[src/rtl/mppt_pkg.sv]
// rtl/mppt_pkg.sv - shared widths and FSM encodings for the P&O MPPT controller
// Purpose: single source for state codes and datapath widths used by the
//          controller, its register block and its ADC interface.
package mppt_pkg;

    localparam int STATE_W = 3;
    localparam int FLAG_W  = 2;
    localparam int ADC_W   = 12;
    localparam int P_W     = 24;

    typedef enum logic [STATE_W-1:0] {
        ST_IDLE     = 3'd0,
        ST_SETTLE   = 3'd1,
        ST_SAMPLE   = 3'd2,
        ST_WAIT_ADC = 3'd3,
        ST_COMPUTE  = 3'd4,
        ST_DECIDE   = 3'd5,
        ST_UPDATE   = 3'd6
    } state_e;

    // flag bit positions
    localparam int FLAG_DIR  = 0;   // 1 = next perturbation increases duty
    localparam int FLAG_PVLD = 1;   // p_prev holds a real measurement

endpackage

[src/rtl/mppt_po_ctrl_if.sv]
// rtl/mppt_po_ctrl_if.sv - ADC conversion handshake between controller and converter
// Purpose: groups the conversion request / result signals.
// Signals:
//   adc_start - one-cycle conversion request (controller -> ADC)
//   adc_valid - conversion done, adc_v/adc_i valid this cycle (ADC -> controller)
//   adc_v     - panel voltage code
//   adc_i     - panel current code
// Modports: master = controller side, slave = converter side.
interface mppt_po_ctrl_if;
    import mppt_pkg::*;

    logic             adc_start;
    logic             adc_valid;
    logic [ADC_W-1:0] adc_v;
    logic [ADC_W-1:0] adc_i;

    modport master (
        output adc_start,
        input  adc_valid,
        input  adc_v,
        input  adc_i
    );

    modport slave (
        input  adc_start,
        output adc_valid,
        output adc_v,
        output adc_i
    );

endinterface

[src/rtl/mppt_regs.sv]
// rtl/mppt_regs.sv - FSM state and flag registers of the MPPT controller
// Purpose: holds state and flag, loaded from next-value inputs on the
//          falling clock edge with synchronous active-high reset.
// Ports:
//   clk, rst  - clock (falling edge active) and synchronous reset
//   state_d   - next state code
//   flag_d    - next flag value ([0]=direction, [1]=p_prev valid)
//   state_q   - registered state code
//   flag_q    - registered flag value
module mppt_regs
    import mppt_pkg::*;
(
    input  logic               clk,
    input  logic               rst,
    input  logic [STATE_W-1:0] state_d,
    input  logic [FLAG_W-1:0]  flag_d,
    output logic [STATE_W-1:0] state_q,
    output logic [FLAG_W-1:0]  flag_q
);

    always_ff @(negedge clk) begin
        if (rst) begin
            state_q <= ST_IDLE;
            flag_q  <= 2'b01;
        end else begin
            state_q <= state_d;
            flag_q  <= flag_d;
        end
    end

endmodule

[src/rtl/mppt_po_ctrl.sv]
// rtl/mppt_po_ctrl.sv - perturb-and-observe MPPT duty controller
// Purpose: periodically samples panel V/I, computes power, and steps the PWM
//          duty by STEP toward higher power, clamped to [DUTY_MIN, DUTY_MAX].
//          All registers update on the falling edge of clk.
// Ports:
//   clk, rst  - clock (falling edge active), synchronous active-high reset
//   enable    - tracking enable; 0 forces IDLE and holds duty/flag/p_prev
//   adc       - ADC handshake (master side)
//   duty      - PWM duty command
//   duty_upd  - one-cycle pulse when duty changes
//   flag      - [0]=direction (1=increase), [1]=p_prev valid
//   state     - current FSM state (debug)
//   adc_err   - sticky ADC timeout flag
module mppt_po_ctrl
    import mppt_pkg::*;
#(
    parameter int                 DUTY_W     = 8,
    parameter logic [DUTY_W-1:0]  DUTY_MIN   = 8'd13,
    parameter logic [DUTY_W-1:0]  DUTY_MAX   = 8'd242,
    parameter logic [DUTY_W-1:0]  DUTY_RST   = 8'd128,
    parameter logic [DUTY_W-1:0]  STEP       = 8'd2,
    parameter logic [15:0]        SETTLE_CYC = 16'd1000,
    parameter logic [15:0]        ADC_TO     = 16'd255
) (
    input  logic                clk,
    input  logic                rst,
    input  logic                enable,
    mppt_po_ctrl_if.master      adc,
    output logic [DUTY_W-1:0]   duty,
    output logic                duty_upd,
    output logic [FLAG_W-1:0]   flag,
    output logic [STATE_W-1:0]  state,
    output logic                adc_err
);

    // Reset duty is forced into the legal window even if DUTY_RST is not.
    localparam logic [DUTY_W-1:0] DUTY_RST_C =
        (DUTY_RST < DUTY_MIN) ? DUTY_MIN :
        (DUTY_RST > DUTY_MAX) ? DUTY_MAX : DUTY_RST;

    logic [STATE_W-1:0] state_q, state_d;
    logic [FLAG_W-1:0]  flag_q, flag_d;
    logic [15:0]        cnt_q, cnt_d;
    logic [ADC_W-1:0]   v_q, v_d, i_q, i_d;
    logic [P_W-1:0]     p_now_q, p_now_d, p_prev_q, p_prev_d;
    logic [DUTY_W-1:0]  duty_q, duty_d;
    logic               adc_err_q, adc_err_d;
    logic               adc_start_q, adc_start_d;
    logic               duty_upd_q, duty_upd_d;

    logic [DUTY_W:0]    duty_up, duty_dn;
    logic [DUTY_W-1:0]  duty_next;
    logic               clamp;

    mppt_regs u_regs (
        .clk     (clk),
        .rst     (rst),
        .state_d (state_d),
        .flag_d  (flag_d),
        .state_q (state_q),
        .flag_q  (flag_q)
    );

    // Perturbed duty; one extra bit catches overflow above the top and
    // wrap-around below zero before clamping.
    always_comb begin
        duty_up   = {1'b0, duty_q} + {1'b0, STEP};
        duty_dn   = {1'b0, duty_q} - {1'b0, STEP};
        duty_next = duty_q;
        clamp     = 1'b0;
        if (flag_q[FLAG_DIR]) begin
            if (duty_up > {1'b0, DUTY_MAX}) begin
                duty_next = DUTY_MAX;
                clamp     = 1'b1;
            end else begin
                duty_next = duty_up[DUTY_W-1:0];
            end
        end else begin
            if (duty_dn[DUTY_W] || (duty_dn < {1'b0, DUTY_MIN})) begin
                duty_next = DUTY_MIN;
                clamp     = 1'b1;
            end else begin
                duty_next = duty_dn[DUTY_W-1:0];
            end
        end
    end

    always_comb begin
        state_d    = state_q;
        flag_d     = flag_q;
        cnt_d      = cnt_q;
        v_d        = v_q;
        i_d        = i_q;
        p_now_d    = p_now_q;
        p_prev_d   = p_prev_q;
        duty_d     = duty_q;
        adc_err_d  = adc_err_q;
        duty_upd_d = 1'b0;

        if (!enable) begin
            state_d = ST_IDLE;
        end else begin
            case (state_q)
                ST_IDLE: begin
                    state_d = ST_SETTLE;
                    cnt_d   = SETTLE_CYC - 16'd1;
                end
                ST_SETTLE: begin
                    if (cnt_q == 16'd0) begin
                        state_d = ST_SAMPLE;
                    end else begin
                        cnt_d = cnt_q - 16'd1;
                    end
                end
                ST_SAMPLE: begin
                    state_d = ST_WAIT_ADC;
                    cnt_d   = ADC_TO;
                end
                ST_WAIT_ADC: begin
                    // A result arriving on the timeout cycle is still taken.
                    if (adc.adc_valid) begin
                        v_d     = adc.adc_v;
                        i_d     = adc.adc_i;
                        state_d = ST_COMPUTE;
                    end else if (cnt_q <= 16'd1) begin
                        adc_err_d = 1'b1;
                        cnt_d     = 16'd0;
                        state_d   = ST_SAMPLE;
                    end else begin
                        cnt_d = cnt_q - 16'd1;
                    end
                end
                ST_COMPUTE: begin
                    p_now_d = {{(P_W-ADC_W){1'b0}}, v_q} * {{(P_W-ADC_W){1'b0}}, i_q};
                    state_d = ST_DECIDE;
                end
                ST_DECIDE: begin
                    if (!flag_q[FLAG_PVLD]) begin
                        flag_d[FLAG_PVLD] = 1'b1;
                    end else if (p_now_q < p_prev_q) begin
                        flag_d[FLAG_DIR] = ~flag_q[FLAG_DIR];
                    end
                    p_prev_d = p_now_q;
                    state_d  = ST_UPDATE;
                end
                ST_UPDATE: begin
                    duty_d = duty_next;
                    // Hitting a limit turns the search back into the window.
                    if (clamp) begin
                        flag_d[FLAG_DIR] = ~flag_q[FLAG_DIR];
                    end
                    duty_upd_d = (duty_next != duty_q);
                    state_d    = ST_SETTLE;
                    cnt_d      = SETTLE_CYC - 16'd1;
                end
                default: begin
                    state_d = ST_IDLE;
                end
            endcase
        end
    end

    // adc_start is high exactly while the FSM sits in SAMPLE.
    always_comb begin
        adc_start_d = (state_d == ST_SAMPLE);
    end

    always_ff @(negedge clk) begin
        if (rst) begin
            cnt_q       <= '0;
            v_q         <= '0;
            i_q         <= '0;
            p_now_q     <= '0;
            p_prev_q    <= '0;
            duty_q      <= DUTY_RST_C;
            adc_err_q   <= 1'b0;
            adc_start_q <= 1'b0;
            duty_upd_q  <= 1'b0;
        end else begin
            cnt_q       <= cnt_d;
            v_q         <= v_d;
            i_q         <= i_d;
            p_now_q     <= p_now_d;
            p_prev_q    <= p_prev_d;
            duty_q      <= duty_d;
            adc_err_q   <= adc_err_d;
            adc_start_q <= adc_start_d;
            duty_upd_q  <= duty_upd_d;
        end
    end

    assign adc.adc_start = adc_start_q;
    assign duty          = duty_q;
    assign duty_upd      = duty_upd_q;
    assign flag          = flag_q;
    assign state         = state_q;
    assign adc_err       = adc_err_q;

endmodule

[src/flat_wrapper.sv]
// flat-port wrapper written by rule: the top's interface ports become plain ports
module mppt_po_ctrl_flat import mppt_pkg::*;
#(
    parameter int                 DUTY_W     = 8,
    parameter logic [DUTY_W-1:0]  DUTY_MIN   = 8'd13,
    parameter logic [DUTY_W-1:0]  DUTY_MAX   = 8'd242,
    parameter logic [DUTY_W-1:0]  DUTY_RST   = 8'd128,
    parameter logic [DUTY_W-1:0]  STEP       = 8'd2,
    parameter logic [15:0]        SETTLE_CYC = 16'd1000,
    parameter logic [15:0]        ADC_TO     = 16'd255
)
  (clk, rst, enable, duty, duty_upd, flag, state, adc_err, adc_adc_start, adc_adc_valid, adc_adc_v, adc_adc_i);
  mppt_po_ctrl_if adc_i ();
  input  logic clk;
  input  logic rst;
  input  logic enable;
  output logic [DUTY_W-1:0] duty;
  output logic duty_upd;
  output logic [FLAG_W-1:0] flag;
  output logic [STATE_W-1:0] state;
  output logic adc_err;
  output wire logic [$bits(adc_i.adc_start)-1:0] adc_adc_start;
  input wire logic [$bits(adc_i.adc_valid)-1:0] adc_adc_valid;
  input wire logic [$bits(adc_i.adc_v)-1:0] adc_adc_v;
  input wire logic [$bits(adc_i.adc_i)-1:0] adc_adc_i;
  assign adc_adc_start = adc_i.adc_start;
  assign adc_i.adc_valid = adc_adc_valid;
  assign adc_i.adc_v = adc_adc_v;
  assign adc_i.adc_i = adc_adc_i;
  mppt_po_ctrl #(.DUTY_W(DUTY_W), .DUTY_MIN(DUTY_MIN), .DUTY_MAX(DUTY_MAX), .DUTY_RST(DUTY_RST), .STEP(STEP), .SETTLE_CYC(SETTLE_CYC), .ADC_TO(ADC_TO)) u_core (.clk(clk), .rst(rst), .enable(enable), .adc(adc_i), .duty(duty), .duty_upd(duty_upd), .flag(flag), .state(state), .adc_err(adc_err));
endmodule
[config.mk]
export PLATFORM = asap7
export DESIGN_NAME = mppt_po_ctrl_flat
export DESIGN_NICKNAME = d
export VERILOG_FILES = /design/src/rtl/mppt_pkg.sv /design/src/rtl/mppt_po_ctrl_if.sv /design/src/rtl/mppt_regs.sv /design/src/rtl/mppt_po_ctrl.sv /design/src/flat_wrapper.sv
export SDC_FILE = /design/constraint.sdc
export NUM_CORES = 1
export LEC_CHECK = 0
export BUFFER_PORTS_ARGS = -buffer_cell BUFx2_ASAP7_75t_R
export CORE_UTILIZATION = 55
export CORNER = BC
export DETAILED_ROUTE_END_ITERATION = 16
export MAX_ROUTING_LAYER = M5
export PLACE_DENSITY = 0.77
export SLEW_MARGIN = 20
export SYNTH_ARGS = -nofsm -noshare
export SYNTH_HDL_FRONTEND = slang
export SYNTH_HIERARCHICAL = 1
export SYNTH_MINIMUM_KEEP_SIZE = 0
export SYNTH_SLANG_ARGS = --single-unit
export TNS_END_PERCENT = 50
[constraint.sdc]
# times in ps, capacitances in fF
create_clock -name clk -period 660 [get_ports clk]
set_input_delay 33 -clock clk [delete_from_list [all_inputs] [get_ports clk]]
set_output_delay 33 -clock clk [all_outputs]
set_load 1 [all_outputs]
=== Word level (Yosys, flattened, before mapping) ===
Index checks and enable logic that the tools add are counted.

* Register bits after elaboration: 104
* Input bits: 28
* Output and inout bits: 16
* Word-level logic and storage cells: 70

* $add $sub $neg: 3
* Multiply operators: 1
* Magnitude comparators: 4
* Equality and inequality tests: 13
* Muxes and demuxes: 19
* Bitwise operators: 4
* Reductions and logical operators: 14

{| class="wikitable"
|+ Operator list
! operator !! number
|-
| 16-bit case mux with 4 select lines || 1
|-
| 16-bit 2-to-1 mux || 3
|-
| 24-bit < comparator || 1
|-
| 12-bit by 12-bit multiplier with 24-bit output || 1
|-
| 8-bit 2-to-1 mux || 3
|-
| 3-bit case mux with 6 select lines || 1
|-
| 16-bit by 1-bit <= comparator with 1-bit output, second input constant || 1
|-
| 16-bit zero test || 1
|-
| 16-bit by 1-bit subtractor with 16-bit output, second input constant || 1
|-
| 3-bit 2-to-1 mux || 4
|-
| 8-bit by 2-bit adder with 9-bit output, second input constant || 1
|-
| 3-bit by 2-bit equality test with 1-bit output, second input constant || 3
|-
| 3-bit equality test, second input constant || 3
|-
| 9-bit by 8-bit greater-than comparator with 1-bit output, second input constant || 1
|-
| 9-bit by 4-bit < comparator with 1-bit output, second input constant || 1
|-
| 8-bit by 2-bit subtractor with 9-bit output, second input constant || 1
|-
| 8-bit inequality test || 1
|-
| 4-bit AND reduction || 2
|-
| 1-bit 2-to-1 mux || 6
|-
| 2-bit inequality test, second input constant || 3
|-
| 2-bit AND reduction || 3
|-
| 5-bit AND reduction || 1
|-
| 2-bit by 1-bit inequality test with 1-bit output, second input constant || 2
|-
| 1-bit inverter || 4
|-
| 9 further kinds || 9
|}

=== Logic depth before layout (Yosys ltp) ===
* Depth in word-level cells: 7
* Depth in mapped cells: 21
* Gate-level depth less buffers: 20

=== By module ===
Netlist, hierarchy kept.

{| class="wikitable"
|+ Modules (own cells, without submodules)
! module !! instances !! cells an instance !! area an instance (um2) !! seq. area each (um2)
|-
| mppt_po_ctrl || 1 || 1187 || 139.910 || 28.868
|-
| mppt_regs || 1 || 16 || 2.202 || 1.458
|}

==> key figures <==
Clock network
  • Post-CTS Setup Bufs: 0
  • Num CTS Buffers: 9
  • Hold_buf cts: 0
  • Clock transition at the registers of the reported paths: 24 ps
  • CTS Buffer Depth: 2
  • Clock insertion delay at the later pin of the skew report: 54 ps
  • CTS tree: built
  • Clock Root Buffer: BUFx4
  • Clock Sinks: 104
  • Post-CTS sizing: 0
  • CTS H-tree depth: 3

Layout
  • Layout Nets: 1338
  • Fillers: 1303
  • Share of post-route cells with drive strength above 1: 30.4%
  • Final Cell Area: 149 um^2
  • Layout area overhead: 4.56%
  • N_diodes: 0

STA
  • Worst Slack Setup Final: 57.0 ps
  • Final min period: 603 ps
  • Max Freq: 1.66 GHz
  • Final period util: 91.4%
  • RSZ-0062 raised after global routing: no
  • Final hold vios: 0
  • Clk_skew: 5.12 ps
  • Setup violators final: 0
  • Relative slew margins: 63.0%
  • Max Slew Vio Count: 0
  • Worst slew pin tran: 118 ps
  • Final TNS setup: 0 ps

Critical path
  • Worst path cell trace: NOR2x1, FAx1, INVx1, FAx1, INVx1, FAx1, INVx1, FAx1, INVx1, FAx1, NOR2x1, MAJx2, AO32x1, AND3x1, OA21x2, OA21x2, OA211x2, OR3x2
  • CP max stage delay: 88 ps
  • Crit end category: register
  • WP data required: 1036 ps
  • Launching point of the worst reg2reg path: u_core/v_q[3]
  • Crit Reg-Reg Endpoint: u_core/p_now_q[22]
  • WP data arrival: 979 ps
  • CP Capture Point: u_core/p_now_q[22]
  • Crit Path Class: reg2reg
  • Top cell by count, worst path: FAx1
  • Crit path max fanout: 13
  • Crit path max-delay cell type: FAx1
  • Critical Path Start: u_core/v_q[3]
  • R2R Setup Slk: 57 ps
  • Reg2reg path depth: 18
  • Setup crit start kind: register

Power
  • Pwr dens: 2910 nW/um^2
  • Worst VDD drop: 0.00162 V
  • Sequential Power Share: 55.4%
  • Int Power: 0.315 mW
  • Clk pwr share: 37.7%
  • P_leak: 104 nW
  • Psw: 0.118 mW
  • Sw Share: 27.2%
  • Comb pwr share: 6.9%
  • Tot Pwr: 0.432 mW

Yosys
  • FFs w/ async S/R, synth: 0%
  • XOR/XNOR Fraction of Synth Area: 9.73%
  • Most used DFF post-synth: DFFLQNx1
  • Post-Syn Nets: 1327
  • Adder-Cell Fraction of Synth Area: 15.6%
  • Sequential fraction of the synthesis area: 21.3%
  • Largest family of logic cells by synthesized area: simple AND/OR/NAND/NOR gates
  • Simple-gate portion of the synthesized area: 25.1%
  • Netlist cell types: 41
  • Avg Inst Size Synth: 0.118 um^2
  • Compound-Gate Fraction of Synth Area: 17.9%
  • Synth Register Bits: 104
  • Synthesized area: 142 um^2
  • Synth warn: 34
  • Mapped Cells: 1203

Min path
  • Hold Path Class: reg2reg
  • Hold Path Depth: 1

Placement
  • GP Congestion: 0.605
  • Dpl cell area: 146 um^2
  • Post-DP HPWL: 1.83 mm
  • Pre-CTS setup slack: 65.0 ps
  • IO Port Bufs: 43

Die
  • Site Rows: 59
  • Width of the die: 18.1 um
  • Initial cell density of the core: 55.6%
  • Core area: 255 um^2
  • Die Y: 18.1 um
  • Full die area: 327 um^2
  • # IOs: 44

Route
  • First-pass DRT Iterations: 4
  • Drt wl/cell: 1.71 um
  • Total Wirelength: 2.29 mm
  • Initial DRC Count: 341
  • Routed wl M3: 1.12 mm
  • Wl on M2: 959 um
  • Post-route DRC violation count: 0
  • Via count: 9363
  • M4 wire length: 183 um
  • Post-route ant nets: 0
  • Via density: 7.00

Global route
  • Pin count of the biggest net entering global routing: 42
  • Vias in the first global route: 8903
  • Global-route usage over all layers: 11.6%
  • Grt ovf: 0
  • First-pass GRT wire length: 3.97 mm

Flow run
  • MaxCap Viol Count: 0

Status
  • Status: finished clean
==> routing by layer <==
layer  vias to the layer above  global-route usage (%)  part of all wire (%)
M7                           -                       -                     0
M2                        5242                    22.8                    42
M3                         419                    17.4                    49
M5                           0                    1.56                   1.3
M6                           0                       -                     0
M4                          25                    1.73                   8.0
M1                        3677                       -                     -
==> critical path, delay by kind of cell (launching register included) <==
family	cells	cell delay, ps
adder cells (fa/ha/maj)	6	276
AND/OR/NAND/NOR	4	86
flip-flops	1	86
buffers and inverters	4	60
AO/OA/AOI/OAI	4	83
==> area by class of cell <==
type,count,area (um^2),share of cell area [%]
Clock buffer,10,1.36,0.913
Clock inverter,6,1.37,0.922
Inverter,212,9.29,6.25
Multi-Input combinational cell,816,97.2,65.4
Sequential cell,104,30.3,20.4
Tap cell,118,3.44,2.32
Timing Repair Buffer,71,5.64,3.80
==> cells by family after synthesis <==
logic type	after synthesis
adders and majority gates	116
and+or+nand+nor	398
DFF	104
buffers and inverters	283
xor gates and xnor gates	86
AOI/OAI and AO/OA	216
==> cells in the mapped netlist, types with 2 or more instances <==
library cell / instances / share of area, %
AND2x2: 29 / 1.8
AND3x1: 28 / 1.7
AND4x1: 11 / 0.79
AND5x1: 5 / 0.41
AO211x2: 2 / 0.33
AO21x1: 40 / 2.5
AO221x1: 20 / 2.1
AO22x1: 9 / 0.83
AO32x1: 5 / 0.41
AOI211x1: 4 / 0.49
AOI21x1: 9 / 0.74
AOI22x1: 2 / 0.21
BUFx2: 68 / 3.5
BUFx6f: 2 / 0.21
DFFLQNx1: 104 / 21
FAx1: 96 / 14
INVx1: 211 / 6.5
MAJx2: 20 / 1.8
NAND2x1: 83 / 5.1
NOR2x1: 171 / 11
NOR3x1: 4 / 0.45
OA211x2: 77 / 6.3
OA21x2: 26 / 1.9
OA222x2: 5 / 0.62
OA22x2: 4 / 0.41
OAI21x1: 9 / 0.74
OAI22x1: 3 / 0.31
OR2x2: 30 / 1.8
OR3x1: 23 / 1.4
OR4x1: 8 / 0.57
OR5x1: 2 / 0.16
XNOR2x1: 2 / 0.25
XNOR2x2: 60 / 6.8
XOR2x2: 24 / 2.7
==> metrics by stage <==
| stage | std cells | util [%] | hold slack (ps) |
|---|---|---|---|
| after floorplan | 1203 | - | 39.2 |
| after global placement | 1321 | 57.1 | 40.2 |
| after detailed placement | 1321 | 57.1 | 40.5 |
| after CTS | 1337 | 58.2 | 40.7 |
| after global routing | 1337 | 58.2 | 42.6 |
| final | 1337 | 58.2 | 40.6 |
==> power groups by stage <==
stage | combinational (mW) | sequential [mW] | clock (mW)
floorplan | 0.0244 | 0.247 | 0
global placement | 0.0293 | 0.248 | 0
detailed placement | 0.0295 | 0.248 | 0
CTS | 0.0296 | 0.240 | 0.165
global route | 0.0310 | 0.240 | 0.171
finish | 0.0297 | 0.240 | 0.163
==> worst min path at each step <==
stage,from,end
6_report,u_core/cnt_q[15],u_core/cnt_q[15]
5_1_grt,u_core/cnt_q[15],u_core/cnt_q[15]
4_1_cts,u_core/cnt_q[15],u_core/cnt_q[15]
3_5_place_dp,u_core/cnt_q[15],u_core/cnt_q[15]
3_3_place_gp,u_core/cnt_q[15],u_core/cnt_q[15]
2_1_floorplan,u_core/cnt_q[15],u_core/cnt_q[15]
==> cell usage in the layout (no fill, tap or decap), drive strengths merged, types with 8 or more instances in the layout <==
master | synthesis | final
XNOR2 | 62 | 62
AND2 | 30 | 30
NOR2 | 171 | 171
FA | 96 | 96
INV | 212 | 215
AOI21 | 9 | 9
XOR2 | 24 | 24
OA211 | 77 | 77
OAI21 | 9 | 9
NAND2 | 83 | 83
MAJ | 20 | 20
AND4 | 11 | 11
OR4 | 8 | 8
DFFLQN | 104 | 104
AO21 | 40 | 40
AO22 | 9 | 9
OA21 | 26 | 26
OR3 | 24 | 24
OR2 | 31 | 31
BUF | 71 | 81
AND3 | 29 | 29
AO221 | 20 | 20
==> sequential cells by signal, indices dropped and copies added, names as in the netlist, 2 cells and up <==
register               cells
u_core/cnt_q              16
u_core/p_prev_q           24
u_core/i_q                12
u_core/u_regs/flag_q       2
u_core/v_q                12
u_core/duty                8
u_core/p_now_q            24
u_core/u_regs/state_q      3
Power figures use the tool's default switching activity.
